[src/rtl/branch_pkg.sv]
// ---------------------------------------------------------------------------
// branch_pkg
// Shared types and constants for the execute-stage branch resolution slice.
//   ADDR_W     : default instruction address width
//   PC_INC     : byte distance to the fall-through instruction
//   bq_entry_t : one in-flight branch record {pc, predict}
//   br_state_t : control FSM states (RUN, FLUSH)
// ---------------------------------------------------------------------------
package branch_pkg;

  localparam int ADDR_W = 32;
  localparam int PC_INC = 4;

  typedef struct packed {
    logic [ADDR_W-1:0] pc;
    logic              predict;
  } bq_entry_t;

  typedef enum logic {
    RUN   = 1'b0,
    FLUSH = 1'b1
  } br_state_t;

endpackage

[src/rtl/bq_fifo.sv]
// ---------------------------------------------------------------------------
// bq_fifo
// Synchronous FIFO that holds in-flight branch records in program order.
// Pointers carry one extra wrap bit so that full and empty are told apart
// without an occupancy counter.
// Ports:
//   clk, rst_n : clock, synchronous active-low reset
//   clear      : synchronous flush of every entry (priority over push/pop)
//   push, din  : write one entry (ignored while full)
//   pop        : retire the head entry (ignored while empty)
//   head       : oldest entry, valid while empty is 0
//   full/empty : occupancy flags, derived from registered pointers only
// DEPTH must be a power of two and at least 2.
// ---------------------------------------------------------------------------
module bq_fifo #(
  parameter int DEPTH = 4,
  parameter int WIDTH = $bits(branch_pkg::bq_entry_t)
) (
  input  logic             clk,
  input  logic             rst_n,
  input  logic             clear,
  input  logic             push,
  input  logic [WIDTH-1:0] din,
  input  logic             pop,
  output logic [WIDTH-1:0] head,
  output logic             full,
  output logic             empty
);
  import branch_pkg::*;

  localparam int AW = $clog2(DEPTH);

  logic [WIDTH-1:0] mem [DEPTH];
  logic [AW:0]      wr_ptr;
  logic [AW:0]      rd_ptr;
  logic             do_push;
  logic             do_pop;

  // Same slot index with opposite wrap bits means the writer lapped the reader.
  assign full    = (wr_ptr[AW] != rd_ptr[AW]) && (wr_ptr[AW-1:0] == rd_ptr[AW-1:0]);
  assign empty   = (wr_ptr == rd_ptr);
  assign do_push = push && !full;
  assign do_pop  = pop && !empty;
  assign head    = mem[rd_ptr[AW-1:0]];

  // Pointer update; clear discards everything including a same-cycle push.
  always_ff @(posedge clk) begin
    if (!rst_n || clear) begin
      wr_ptr <= '0;
      rd_ptr <= '0;
    end else begin
      if (do_push) begin
        wr_ptr <= wr_ptr + (AW+1)'(1);
      end
      if (do_pop) begin
        rd_ptr <= rd_ptr + (AW+1)'(1);
      end
    end
  end

  // Storage needs no reset: a slot is only read after it has been written.
  always_ff @(posedge clk) begin
    if (do_push) begin
      mem[wr_ptr[AW-1:0]] <= din;
    end
  end

endmodule

[src/rtl/branch_resolve.sv]
// ---------------------------------------------------------------------------
// branch_resolve
// Execute-stage branch resolution. Fetch pushes every predicted branch into
// an in-order queue; when execute resolves the oldest branch its outcome is
// compared with the stored prediction, the predictor is trained one cycle
// later, and a mispredict raises a one-cycle flush carrying the recovery PC.
// Ports:
//   clk, rst_n              : clock, synchronous active-low reset
//   f_valid/f_pc/f_predict  : fetch push of one predicted branch
//   f_ready                 : push accepted this cycle (registered state only)
//   r_valid/r_taken/r_target: execute resolves the oldest in-flight branch
//   flush/redirect_pc       : mispredict pulse and recovery fetch address
//   upd_valid/addr/taken    : predictor training strobe, address and outcome
//   empty                   : no branches in flight
//   branch_cnt/mispred_cnt  : saturating resolution / mispredict counters
// ---------------------------------------------------------------------------
module branch_resolve #(
  parameter int DEPTH  = 4,
  parameter int ADDR_W = branch_pkg::ADDR_W,
  parameter int CNT_W  = 16
) (
  input  logic              clk,
  input  logic              rst_n,
  input  logic              f_valid,
  input  logic [ADDR_W-1:0] f_pc,
  input  logic              f_predict,
  output logic              f_ready,
  input  logic              r_valid,
  input  logic              r_taken,
  input  logic [ADDR_W-1:0] r_target,
  output logic              flush,
  output logic [ADDR_W-1:0] redirect_pc,
  output logic              upd_valid,
  output logic [ADDR_W-1:0] upd_addr,
  output logic              upd_taken,
  output logic              empty,
  output logic [CNT_W-1:0]  branch_cnt,
  output logic [CNT_W-1:0]  mispred_cnt
);
  import branch_pkg::*;

  // Queue entries are packed as {pc, predict}, matching bq_entry_t layout.
  localparam int EW = ADDR_W + 1;

  br_state_t         state_q;
  br_state_t         state_d;
  logic [EW-1:0]     push_data;
  logic [EW-1:0]     head_data;
  logic [ADDR_W-1:0] head_pc;
  logic              head_predict;
  logic              q_full;
  logic              q_empty;
  logic              resolve;
  logic              mis;
  logic              push;
  logic              clear;

  assign push_data    = {f_pc, f_predict};
  assign head_pc      = head_data[EW-1:1];
  assign head_predict = head_data[0];

  // The FLUSH state is the flush pulse itself, so flush is registered.
  assign flush   = (state_q == FLUSH);
  assign f_ready = !q_full && !flush;
  assign empty   = q_empty;

  bq_fifo #(
    .DEPTH (DEPTH),
    .WIDTH (EW)
  ) u_fifo (
    .clk   (clk),
    .rst_n (rst_n),
    .clear (clear),
    .push  (push),
    .din   (push_data),
    .pop   (resolve),
    .head  (head_data),
    .full  (q_full),
    .empty (q_empty)
  );

  // Control FSM state register.
  always_ff @(posedge clk) begin
    if (!rst_n) begin
      state_q <= RUN;
    end else begin
      state_q <= state_d;
    end
  end

  // Next state and queue control. In FLUSH execute is being squashed, so a
  // resolve is ignored; pushes are already blocked through f_ready. A push
  // that coincides with a mispredict is wrong-path and is dropped.
  always_comb begin
    state_d = state_q;
    resolve = 1'b0;
    mis     = 1'b0;
    push    = 1'b0;
    clear   = 1'b0;
    case (state_q)
      RUN: begin
        resolve = r_valid && !q_empty;
        mis     = resolve && (r_taken ^ head_predict);
        clear   = mis;
        push    = f_valid && f_ready && !mis;
        if (mis) begin
          state_d = FLUSH;
        end
      end
      FLUSH: begin
        state_d = RUN;
      end
      default: begin
        state_d = RUN;
      end
    endcase
  end

  // Predictor update and recovery PC registers. Address/outcome hold their
  // last value between strobes; consumers qualify them with upd_valid/flush.
  always_ff @(posedge clk) begin
    if (!rst_n) begin
      upd_valid   <= 1'b0;
      upd_addr    <= '0;
      upd_taken   <= 1'b0;
      redirect_pc <= '0;
    end else begin
      upd_valid <= resolve;
      if (resolve) begin
        upd_addr  <= head_pc;
        upd_taken <= r_taken;
      end
      if (mis) begin
        redirect_pc <= r_taken ? r_target : head_pc + ADDR_W'(PC_INC);
      end
    end
  end

  // Saturating statistics counters.
  always_ff @(posedge clk) begin
    if (!rst_n) begin
      branch_cnt  <= '0;
      mispred_cnt <= '0;
    end else begin
      if (resolve && (branch_cnt != {CNT_W{1'b1}})) begin
        branch_cnt <= branch_cnt + CNT_W'(1);
      end
      if (mis && (mispred_cnt != {CNT_W{1'b1}})) begin
        mispred_cnt <= mispred_cnt + CNT_W'(1);
      end
    end
  end

endmodule

[config.mk]
export PLATFORM = asap7
export DESIGN_NAME = branch_resolve
export DESIGN_NICKNAME = d
export VERILOG_FILES = /design/src/rtl/branch_pkg.sv /design/src/rtl/bq_fifo.sv /design/src/rtl/branch_resolve.sv
export SDC_FILE = /design/constraint.sdc
export NUM_CORES = 1
export LEC_CHECK = 0
export ABC_CLOCK_PERIOD_IN_PS = 440
export BUFFER_PORTS_ARGS = -buffer_cell BUFx3_ASAP7_75t_R
export CAP_MARGIN = 0
export CELL_PAD_IN_SITES_DETAIL_PLACEMENT = 0
export CELL_PAD_IN_SITES_GLOBAL_PLACEMENT = 1
export CORE_MARGIN = 2.5
export CORE_UTILIZATION = 45
export CORNER = TC
export DETAILED_ROUTE_END_ITERATION = 7
export PLACE_DENSITY_LB_ADDON = 0.1
export SYNTH_ARGS = -nofsm -noshare
export SYNTH_HDL_FRONTEND = slang
export SYNTH_SLANG_ARGS = --single-unit
[constraint.sdc]
# times in ps, capacitances in fF
create_clock -name clk -period 440 [get_ports clk]
set_clock_uncertainty 20 [all_clocks]
set_input_delay 88 -clock clk [delete_from_list [all_inputs] [get_ports clk]]
set_output_delay 88 -clock clk [all_outputs]
set_load 1 [all_outputs]
=== Word level (Yosys, flattened, before mapping) ===
Memory sizes are Yosys's and may differ from the RTL's. A register that Yosys moved wholly into a read port is not among the register bits.
Cells that the tools add are included.

* Add/subtract/negate cells: 5
* Multipliers: 0
* Divide/modulo/power cells: 0
* Magnitude comparators: 0
* Equal/unequal tests: 5
* Shift operators: 0
* Multiplexer cells: 10
* Bitwise logic cells: 2
* Reduce and logical (&&, ||, !) cells: 16

{| class="wikitable"
|+ Operator list
! operator !! count
|-
| 16-bit by 1-bit adder with 16-bit output (second input constant) || 2
|-
| 32-bit by 3-bit adder with 32-bit output (second input constant) || 1
|-
| 32-bit two-way mux || 1
|-
| 16-bit inequality test (second input constant) || 2
|-
| 1-bit logical AND || 10
|-
| 3-bit by 1-bit adder with 3-bit output (second input constant) || 2
|-
| 1-bit two-way mux || 6
|-
| 1-bit logical NOT || 5
|-
| 2-bit two-way mux || 2
|-
| 3-bit equality test || 1
|-
| 2-bit equality test || 1
|-
| 1-bit one-hot mux with 2 select lines || 1
|-
| 1-bit logical OR || 1
|-
| 1-bit inequality test || 1
|-
| 1-bit NOT || 1
|-
| 1-bit XOR || 1
|}

* Register bits: 105
* Latch bits: 0
* Memory bits (writable): 132
* ROM bits: 0
* Output and inout port bits: 101
* Logic and storage cells: 48
* Memories: 1

{| class="wikitable"
|+ Memories
! memory !! words !! width !! rd ports !! clocked after Yosys merged registers in !! wr ports !! RTL line !! source
|-
| u_fifo.mem || 4 || 33 || 1 || 1 || 1 || bq_fifo.sv:33 || <nowiki>logic [WIDTH-1:0] mem [DEPTH];</nowiki>
|}

=== Depth between registers and ports, before layout ===
Gate-level depths: netlist of the first run.

* Depth after elaboration: 10
* Depth in mapped cells: 13
* Mapped depth without buffers: 8

=== By module ===
From an unflattened synthesis of the first run, not the netlist that was laid out.

* Cell total of the unflattened synthesis: 1,401
* Area total of the unflattened synthesis: 175.310 um2

{| class="wikitable"
|+ By module, submodules not included
! module !! times used !! cells each !! area an instance (um2) !! seq. area each (um2)
|-
| bq_fifo || 1 || 782 || 98.998 || 40.824
|-
| branch_resolve || 1 || 619 || 76.312 || 28.868
|}

=== Least setup slack after synthesis of the first run ===
No wires, ideal clock.

* Path type: register -> register
* Start point: register u_fifo.wr_ptr[0]
* End point: register mispred_cnt[4]
* Library setup time: 20.2 ps
* Arrival time: 376.8 ps
* Data required time: 399.8 ps
* Setup slack: 23.0 ps
* Stages on the path, launching flop included: 11
* Buffers on the path: 2
* Clock period less this slack: 417.0 ps
* Cell sequence: DFFHQNx1 > XOR2x2 > OA31x2 > BUFx2 > NAND2x1 > OR3x1 > OR2x2 > BUFx6f > OR5x1 > NAND2x1 > AND3x2

* Word-level cells in the longest chain between the ends: 6

{| class="wikitable"
|+ RTL lines
! what !! RTL line !! source
|-
| start: declaration || bq_fifo.sv:34 || <nowiki>logic [AW:0] wr_ptr;</nowiki>
|-
| start signal: assignment || bq_fifo.sv:53 || <nowiki>wr_ptr <= wr_ptr + (AW+1)'(1);</nowiki>
|-
| 3-bit equality test || bq_fifo.sv:41 || <nowiki>assign empty = (wr_ptr == rd_ptr);</nowiki>
|-
| 1-bit logical NOT || branch_resolve.sv:102 || <nowiki>resolve = r_valid && !q_empty;</nowiki>
|-
| 1-bit logical AND || branch_resolve.sv:102 ||
|-
| 1-bit logical AND || branch_resolve.sv:103 || <nowiki>mis = resolve && (r_taken ^ head_predict);</nowiki>
|-
| 1-bit two-way mux || branch_resolve.sv:100 || <nowiki>case (state_q)</nowiki>
|-
| 1-bit logical AND || branch_resolve.sv:148 || <nowiki>if (mis && (mispred_cnt != {CNT_W{1'b1}})) begin</nowiki>
|-
| end signal: assignment || branch_resolve.sv:149 || <nowiki>mispred_cnt <= mispred_cnt + CNT_W'(1);</nowiki>
|-
| end: declaration || branch_resolve.sv:38 || <nowiki>output logic [CNT_W-1:0] mispred_cnt</nowiki>
|}

No other way between the ends.
A chain may end at the register's enable or synchronous reset.

==> impl_results.md, run 1 <==
- Clk pwr share: 16.6%
- Final setup viols: 0
- Hold Vio Cnt, Final: 0
- Internal power: 0.00223 W
- CP endpoint: redirect_pc[22]
- Synthesized area per cell: around 0.13 µm²
- CTS tree: built
- Residual DRC: 0
- Slew margin rel.: 68.2%
- Die height: 23.8 µm
- Starting DRT DRC Count: 300
- Reg clk slew, reported paths: 15 ps
- Remaining global-route overflow: 0
- Worst Setup Path Type: reg -> reg
- Hold crit path type: in -> reg
- Yosys top cell area share: 43.6%
- Fin crit period: 433 ps
- Netlist Area Pre-Place: 160 µm²
- WL M4: between 300 and 400 µm
- Routed len/inst: 2.32 µm
- Clock Latency Late Sink: 104 ps
- WL M2: 1770 µm
- Reg2reg setup slack: 7 ps
- Critical-path maximum fanout: 39
- Dpl cells: approximately 1500
- Commonest register cell after synthesis: DFFHQNx1
- Die Width: 23.8 µm
- Max Freq: 2.31 GHz
- Post-Syn Instances: 1227
- Largest area contributor in the netlist: DFFHQNx1
- Post-DP Area: between 150 and 200 µm²
- Non-Filler Instances: about 1700
- Worst setup SP type: flip-flop
- Max layer used: M5
- RePlAce Congestion: 0.574
- Vias per cell: about 6.9
- Clock root cell: BUFx4
- Yosys reg bits: 239
- Syn_nets: 1297
- WL M3: 1590 µm
- Setup bufs post-CTS: 0
- Peak supply drop: 0.00513 V
- CP max stage cell: DFFHQNx3
- Design Area, Final: 193 µm²
- Share of post-route cells with drive strength above 1: 39.7%
- Sequential power share: between 30% and 40%
- Max Cap Violations: 0
- Top area cells in the synthesized netlist: DFFHQNx1, AO21x1, NOR2x1, OA211x2, INVx1
- Critical-path cell list: BUFx12f > NAND2x1 > OA211x2 > OA222x2 > AND5x2 > AND2x4 > AND3x1 > XOR2x2 > AO222x2
- Reg2Reg Depth: 9
- Post-detailed-routing wire length: ~3900 µm
- Worst-Margin Slew: slightly above 100 ps
- Worst reg2reg path endpoint: redirect_pc[22]
- Total track usage: 7.85%
- Die ar.: 568 µm²
- Antenna cells: 0
- Most frequent cells in the layout: DFFHQNx1, BUFx3, AO21x1
- Final #Nets: 1577
- CTS buffer count: 30
- Post-synthesis sequential area ratio: a little over two fifths
- CTS H-Tree Depth: 1
- Buffers on Ports: 170
- Delay of the slowest critical-path stage: 95 ps
- Cell Rows: 69
- Netlist cell types: 40
- I/O Pins: ~170
- Post-detail-place hpwl: 2830 µm
- Synth warn: 1
- Status: finished clean
- Unrepaired setup endpoints after global routing: true
- Max clock buf depth: 3
- First-pass GRT wire length: about 5800 µm
- Starting Density: 45.6%
- CORE AREA: 350 µm²
- Via count: between 10000 and 15000
- Ys async rst share: 0%
- Switching power: 0.00107 W
- Pwr per Cell Area: 17100 nW/µm²
- Combinational Power Share: 44.4%
- 1st-pass router iterations: 4
- WP data required: 515 ps
- Vias in the first global route: between 10000 and 15000
- Fin crit share: ~100%
- Crit end category: flip-flop
- Layout area overhead: 20.8%
- Leading cell type in the layout, fill and taps excluded: DFFHQNx1
- CP arrival: 507 ps
- Clock Sinks: 239
- Final antenna-violating net count: 0
- Slew Limit Fails: 0
- Sw frac: 32.4%
- Lkg Pwr: 183 nW
- Pin count of the biggest net entering global routing: between 40 and 50
[final cells by class]
type	count	area, µm²
flip-flops and latches	239	69.7
multi-input cells	751	75.9
well taps	138	4.02
fillers	1927	157
repair buffers	329	28.6
clock buffers	55	7.74
inverters	156	6.88
[synth_stat cells (2+ instances only)]
library cell / number
AO21x1: 191
AO32x1: 11
OR2x2: 38
OA222x2: 4
BUFx3: 17
XNOR2x2: 20
XOR2x2: 15
NOR3x1: 2
AOI21x1: 7
BUFx2: 52
NAND3x1: 2
OA211x2: 88
BUFx6f: 6
DFFHQNx1: 239
AND3x1: 32
AO222x2: 18
AO221x1: 3
OR4x1: 7
OR5x1: 7
BUFx4f: 2
NAND2x1: 68
NOR2x1: 141
BUFx12f: 4
OR3x1: 21
INVx1: 155
AND4x1: 7
OAI21x1: 28
AND5x1: 2
AND2x2: 27
OA21x2: 3
[metal layers]
metal	GRT usage [%]	up-vias
M1	-	4680
M6	0	0
M3	13.8	502
M7	0	-
M2	20.5	6139
M4	2.28	113
M5	1.84	0
[cells by family (layout without fill, tap and decap cells)]
group,after synthesis,count (layout),synth area share [%]
flops,239,239,43.6
xor+xnor,36,36,3.62
buf+inv,237,540,8.96
compound gates,356,356,23.5
simple gates,359,359,20.3
[metrics by stage]
step	hold slack, ps	util, %	TNS [ps]	power, W	setup WS, ps
global placement	37.0	50.4	0	0.00276	14.7
finish	5.70	55.1	0	0.00330	7.26
CTS	0.110	54.1	0	0.00331	7.43
global route	0.0688	55.1	-0.891	0.00343	-0.891
floorplan	35.0	-	0	0.00244	23.0
detailed placement	37.5	50.4	0	0.00276	10.0
[what timing repair did]
item	CTS	global route
resized for setup	0	11
hold buffers	70	37
endpoints found under the setup margin	0	7
endpoints found under the hold margin	153	61
[power by group through the flow]
| stage | Clock, W | Combinational (W) | Sequential [W] |
|---|---|---|---|
| 6_report | 0.000549 | 0.00147 | 0.00129 |
| 5_1_grt | 0.000580 | 0.00155 | 0.00130 |
| 4_1_cts | 0.000556 | 0.00146 | 0.00129 |
| 3_5_place_dp | 0 | 0.00145 | 0.00131 |
| 3_3_place_gp | 0 | 0.00144 | 0.00131 |
| 2_1_floorplan | 0 | 0.00115 | 0.00130 |
[worst max-delay path: cells and delay by family, from the launching register on]
family	cells	cell delay, ps
xor gates and xnor gates	1	30
and+or+nand+nor	4	121
AOI/OAI and AO/OA	3	112
DFF	1	95
buffers and inverters	1	36
[flip-flops by register name, indices dropped and copies added, names as in the netlist, named ones only]
signal,flops
u_fifo.rd_ptr,3
u_fifo.mem,132
mispred_cnt,16
branch_cnt,16
u_fifo.wr_ptr,3
upd_addr,32
flush,1
upd_valid,1
redirect_pc,32
upd_taken,1
[how the worst min path moves through the flow]
stage,start,endpoint,cells after the start
floorplan,branch_cnt[15],branch_cnt[15],1
global placement,branch_cnt[15],branch_cnt[15],1
detailed placement,branch_cnt[15],branch_cnt[15],1
CTS,f_pc[18],u_fifo.mem[3][19],3
global route,f_pc[13],u_fifo.mem[3][14],3
finish,f_pc[13],u_fifo.mem[3][14],3
Note: power is estimated with default switching activity, not from simulation.
==> run 2, diff against run 1 <==
Settings changed: CORE_ASPECT_RATIO from default to 1.1, CORE_UTILIZATION 45 to 46.
==> run 2 against run 1 <==
  * Non-clock buffer count is 35 lower
  * Global-route usage shrank 0.12 points
  * Count of clock-buffer cells in the layout shrank 3
  * Fmax up 0.11%
  * Largest power group unchanged
  * Sequential power about the same
  * Largest cell class unchanged
  * Cell count fell by 2.0%
  * Wire length is 1.4% lower
  * Design area shrank 1.1%
  * Critical endpoint is now redirect_pc[19]
==> impl_results.md, run 2 (same netlist as run 1, synthesis figures left out) <==
- Max Cap Violations: 0 (unchanged)
- Buffers on Ports: 170 (unchanged)
- Worst setup SP type: flip-flop (unchanged)
- Top delay family on crit path: compound AO/OA/AOI/OAI gates (was simple AND/OR/NAND/NOR gates)
- Final #Nets: 1541 (was 1577)
- Clock root cell: BUFx4 (unchanged)
- WL M2: 1730 µm (was 1770 µm)
- Crit end category: flip-flop (unchanged)
- Reg clk slew, reported paths: 17 ps (was 15 ps)
- Starting DRT DRC Count: 206 (was 300)
- Delay of the slowest critical-path stage: 71 ps (was 95 ps)
- Residual DRC: 0 (unchanged)
- Critical-path cell list: BUFx6f > BUFx3 > NAND2x1 > OA211x2 > OA222x2 > AND4x1 > BUFx6f > AND2x2 > AND3x4 > XNOR2x2 > AO222x2 (was BUFx12f > NAND2x1 > OA211x2 > OA222x2 > AND5x2 > AND2x4 > AND3x1 > XOR2x2 > AO222x2)
- Worst hold stages: 3 (unchanged)
- Slew margin rel.: 49.6% (was 68.2%)
- Unrepaired setup endpoints after global routing: false (was true)
- Slew Limit Fails: 0 (unchanged)
- Post-DP Area: 176 µm² (was 177 µm²)
- Pwr per Cell Area: 17200 nW/µm² (was 17100 nW/µm²)
- CTS tree: built (unchanged)
- CP max stage cell: DFFHQNx3 (unchanged)
- Critical-path maximum fanout: 10 (was 39)
- Antenna cells: 0 (unchanged)
- Share of post-route cells with drive strength above 1: 38.2% (was 39.7%)
- Non-Filler Instances: 1635 (was 1668)
- CTS buffer count: 29 (was 30)
- Status: finished clean (unchanged)
- Most used cell, CP: BUFx6f
- Leading cell type in the layout, fill and taps excluded: DFFHQNx1 (unchanged)
- Clock Latency Late Sink: 101 ps (was 104 ps)
- Die ar.: 559 µm² (was 568 µm²)
- Hold crit path type: in -> reg (unchanged)
- Total track usage: 7.73% (was 7.85%)
- WL M4: 341 µm (was 364 µm)
- CORE AREA: 340 µm² (was 350 µm²)
- I/O Pins: 171 (unchanged)
- RePlAce Congestion: 0.549 (was 0.574)
- Max clock buf depth: 3 (unchanged)
- Clock Sinks: 239 (unchanged)
- WP data required: 511 ps (was 515 ps)
- Lkg Pwr: 183 nW (about the same)
- Final setup viols: 0 (unchanged)
- Vias per cell: 7.02 (was 6.85)
- Setup_tns: 0 ps (unchanged)
- Design Area, Final: 191 µm² (was 193 µm²)
- Die height: 24.5 µm (was 23.8 µm)
- Worst Path Buf+Inv: 3 (was 1)
- Worst Setup Path Type: reg -> reg (unchanged)
- 1st-pass router iterations: 4 (unchanged)
- Reg2Reg Depth: 11 (was 9)
- Fin crit period: 432 ps (was 433 ps)
- Max reg flops: 132 (unchanged)
- Worst-Margin Slew: 161 ps (was 102 ps)
- Final antenna-violating net count: 0 (unchanged)
- Hold Vio Cnt, Final: 0 (unchanged)
- Routed len/inst: 2.33 µm (was 2.32 µm)
- CTS H-Tree Depth: 1 (unchanged)
- Pin count of the biggest net entering global routing: 69 (was 44)
- Dpl cells: 1502 (was 1505)
- Die Width: 22.8 µm (was 23.8 µm)
- Starting Density: 47.0% (was 45.6%)
- Post-detailed-routing wire length: 3810 µm (was 3870 µm)
- Remaining global-route overflow: 0 (unchanged)
- Cell Rows: 71 (was 69)
- First-pass GRT wire length: 5620 µm (was 5770 µm)
- Fin crit share: 98.2% (was 98.3%)
- Vias in the first global route: 10100 (was 10254)
- Peak supply drop: 0.00487 V (was 0.00513 V)
- WL M3: 1610 µm (was 1590 µm)
- Max Freq: 2.31 GHz (about the same)
- Post-detail-place hpwl: 2740 µm (was 2830 µm)
- Most frequent cells in the layout: DFFHQNx1, BUFx3, AO21x1 (unchanged)
- Layout area overhead: 19.5% (was 20.8%)
- CP arrival: 504 ps (was 507 ps)
- Via count: 11472 (was 11434)
- Crit path depth: 11 (was 9)
[run 2: cell count changes in the layout (fill, tap and decap cells not counted), moves of 2 or more]
cell / change
BUFx12f: -2
BUFx3: -2
BUFx10: +7
BUFx2: -43
[run 2: final timing paths]
check / startpoint / endpoint / slack, ps
setup / recovery: flip-flop / redirect_pc[19] / 8
hold / removal: f_pc[17] / u_fifo.mem[1][18] / 8
setup reg to reg: flip-flop / redirect_pc[19] / 8
hold reg to reg: branch_cnt[15] / branch_cnt[15] / 38
[run 2: repair_timing]
action                                  CTS  global route
setup buffers                             0             5
hold endpoints to repair                154            18
hold buffers                             55            13
gates resized for setup                   0            13
endpoints found under the setup margin    0           109
[run 2: through the flow]
stage | total power (W) | util [%] | setup WS [ps] | hold slack, ps
floorplan | 0.00244 | - | 23.0 | 35.0
global placement | 0.00275 | 51.9 | 15.5 | 37.0
detailed placement | 0.00275 | 51.9 | 13.0 | 37.6
CTS | 0.00329 | 55.3 | 6.42 | 1.12
global route | 0.00341 | 56.2 | 0.654 | 0.0101
finish | 0.00329 | 56.2 | 7.75 | 7.71
[run 2: layer usage]
layer	vias up	part of all wire, %	GRT usage, %
M1	4607	-	-
M2	6176	46	20.2
M3	569	42	13.7
M4	118	9.0	2.04
M5	2	3.2	1.89
M6	0	0	0
M7	-	0	0
[run 2: worst register-to-register path, stage delays in order, from the launching register on]
cell      delay, ps
DFFHQNx3         71
BUFx6f           28
BUFx3            29
NAND2x1          11
OA211x2          30
OA222x2          37
AND4x1           37
BUFx6f           24
AND2x2           30
AND3x4           30
XNOR2x2          35
AO222x2          42
[run 2: power by group]
group          switching [W]  internal, W  total (W)
logic               0.000673     0.000786    0.00146
clock network       0.000232     0.000309   0.000542
registers           0.000167      0.00112    0.00129
total                0.00107      0.00222    0.00329
[run 2: final cells by class]
class	count	area [µm²]
fill	1814	149
timing repair buffer	294	26.7
multi-input combinational	751	75.8
inverter	156	6.88
clock inverter	1	0.117
sequential	239	69.7
clock buffer	52	7.45
tap	142	4.14
==> run 3, diff against run 2 <==
Settings changed: BUFFER_PORTS_ARGS -buffer_cell BUFx3_ASAP7_75t_R to -buffer_cell BUFx2_ASAP7_75t_R.
==> run 3 against run 2 <==
  * The flow now finishes with violations (negative setup slack)
  * Count of clock-buffer cells in the layout shrank 5
  * Sequential power is essentially flat
  * Critical path depth is the same
  * Critical endpoint is now u_fifo.mem[2][17]
  * Cell count shrank 1.3%
  * Sequential share of layout area grew 0.69 points
  * Core utilization shrank 1.0 points
==> impl_results.md, run 3 (same netlist as run 1, synthesis figures left out) <==
- Status: finished with violations (was finished clean)
- Violated checks: negative setup slack
- WHS Endpoint: redirect_pc[23] (was u_fifo.mem[1][18])
- Layout area overhead: 17.3% (was 19.5%)
- Starting DRT DRC Count: 242 (was 206)
- CTS buffer count: 29 (unchanged)
- 1st-pass router iterations: 4 (unchanged)
- Most frequent cells in the layout: DFFHQNx1, BUFx2, AO21x1 (was DFFHQNx1, BUFx3, AO21x1)
- Vias in the first global route: 10036 (was 10100)
- Leading cell type in the layout, fill and taps excluded: DFFHQNx1 (unchanged)
- Hold crit path type: in -> reg (unchanged)
- Slew margin rel.: 33.4% (was 49.6%)
- Crit end category: flip-flop (unchanged)
- Reg clk slew, reported paths: 17 ps (about the same)
- CP max stage cell: DFFHQNx3 (unchanged)
- Final setup viols: 27 (was 0)
- Max Cap Violations: 0 (unchanged)
- Starting Density: 47.0% (unchanged)
- Delay of the slowest critical-path stage: 72 ps (was 71 ps)
- Worst reg2reg path endpoint: u_fifo.mem[2][17] (was redirect_pc[19])
- Slew Limit Fails: 0 (unchanged)
- Critical-path cell list: BUFx6f > BUFx16f > NAND2x1 > OA211x2 > OA21x2 > NOR2x2 > AOI21x1 > AND3x1 > BUFx24 > NOR2x1 > AO21x1 (was BUFx6f > BUFx3 > NAND2x1 > OA211x2 > OA222x2 > AND4x1 > BUFx6f > AND2x2 > AND3x4 > XNOR2x2 > AO222x2)
- Util after Layout: 55.2% (was 56.2%)
- Antenna cells: 0 (unchanged)
- Post-DP Area: 174 µm² (was 176 µm²)
- Worst Path Buf+Inv: 3 (unchanged)
- Clock Latency Late Sink: 102 ps (was 101 ps)
- Lkg Pwr: 171 nW (was 183 nW)
- Fin crit period: 471 ps (was 432 ps)
- Final antenna-violating net count: 0 (unchanged)
- Top delay family on crit path: compound AO/OA/AOI/OAI gates (unchanged)
- WP data required: 511 ps (about the same)
- Post-route setup slack: -31.0 ps (was 7.75 ps)
- Total track usage: 7.77% (was 7.73%)
- Clock root cell: BUFx4 (unchanged)
- Remaining global-route overflow: 0 (unchanged)
- Reg2reg setup slack: -31 ps (was 8 ps)
- Setup_tns: -571 ps (was 0 ps)
- Max Freq: 2.12 GHz (was 2.31 GHz)
- Max clock buf depth: 3 (unchanged)
- CTS tree: built (unchanged)
- Hold Startpoint: r_target[23] (was f_pc[17])
- Share of post-route cells with drive strength above 1: 38.3% (was 38.2%)
- Via count: 11289 (was 11472)
- Buffers on Ports: 170 (unchanged)
- Routed len/inst: 2.32 µm (was 2.33 µm)
- CP arrival: 542 ps (was 504 ps)
- RePlAce Congestion: 0.563 (was 0.549)
- Peak supply drop: 0.00572 V (was 0.00487 V)
- Worst-Margin Slew: 213 ps (was 161 ps)
- Worst hold stages: 3 (unchanged)
- Critical-path maximum fanout: 66 (was 10)
- Die height: 24.5 µm (unchanged)
- Design Area, Final: 187 µm² (was 191 µm²)
- Fin crit share: 107% (was 98.2%)
- Hold Vio Cnt, Final: 0 (unchanged)
- Die Width: 22.8 µm (unchanged)
- Max reg flops: 132 (unchanged)
- I/O Pins: 171 (unchanged)
- Worst Setup Path Type: reg -> reg (unchanged)
- Worst setup SP type: flip-flop (unchanged)
- Residual DRC: 0 (unchanged)
- Pwr per Cell Area: 17400 nW/µm² (was 17200 nW/µm²)
- Post-detailed-routing wire length: 3740 µm (was 3810 µm)
- Pin count of the biggest net entering global routing: 67 (was 69)
- Clock Sinks: 239 (unchanged)
- Reg2Reg Depth: 11 (unchanged)
- Hold WS: 8.66 ps (was 7.71 ps)
- Cell Rows: 71 (unchanged)
- Vias per cell: 6.99 (was 7.02)
- CTS H-Tree Depth: 1 (unchanged)
- Final #Nets: 1525 (was 1541)
- Die ar.: 559 µm² (unchanged)
- CORE AREA: 340 µm² (unchanged)
- First-pass GRT wire length: 5680 µm (was 5620 µm)
- Post-detail-place hpwl: 2760 µm (was 2740 µm)
## run 3: changes by cell type in the layout (fill, tap and decap cells not counted), sizes merged
cell	change
BUF	-21
## run 3: per-stage QoR
stage / std cells / total power, W / worst slack, ps
floorplan: 1227 / 0.00244 / 23.0
global placement: 1502 / 0.00272 / 12.5
detailed placement: 1502 / 0.00272 / 12.0
CTS: 1605 / 0.00324 / 5.26
global route: 1614 / 0.00338 / -40.0
finish: 1614 / 0.00326 / -31.0
## run 3: worst register-to-register path, stage by stage (launching register included)
cell and delay [ps]:
DFFHQNx3 72, BUFx6f 26, BUFx16f 25, NAND2x1 29, OA211x2 34, OA21x2 29
NOR2x2 15, AOI21x1 21, AND3x1 36, BUFx24 31, NOR2x1 94, AO21x1 27
## run 3: cell type report
class	count	area (µm²)
well taps	142	4.14
repair buffers	278	22.5
fillers	1882	152
inverters	156	6.94
flip-flops and latches	239	69.7
clock inverters	1	0.0729
multi-input cells	751	76.8
clock buffers	47	7.04
## run 3: how the worst max path moves through the flow
stage | from | end | slack [ps] | cells past startpoint
after global routing | flip-flop | u_fifo.mem[2][23] | -40 | 11
after global placement | flip-flop | redirect_pc[31] | 13 | 9
after floorplan | u_fifo.wr_ptr[0] | mispred_cnt[4] | 23 | 10
after detailed placement | flip-flop | redirect_pc[31] | 12 | 9
after CTS | flip-flop | redirect_pc[29] | 5 | 9
final | flip-flop | u_fifo.mem[2][17] | -31 | 11
## run 3: repair_timing
| item | in CTS | in global routing |
|---|---|---|
| hold endpoints to repair | 154 | 0 |
| hold buffers | 55 | 0 |
| setup buffers | 0 | 9 |
| setup endpoints to repair | 0 | 119 |
| gates resized for setup | 0 | 30 |
## run 3: per-layer routing
layer  vias up  wire length, µm  GRT usage (%)  share of wire (%)
M1        4571                -              -                  -
M2        6080             1730           20.2                 46
M3         541             1560           13.8                 42
M4          97              341           2.43                9.1
M5           0              111           1.62                3.0
M6           0                0              0                  0
M7           -                0              0                  0
## run 3: report_power, final
group	switching (W)	internal, W
Clock	0.000226	0.000297
Combinational	0.000676	0.000768
Sequential	0.000170	0.00112
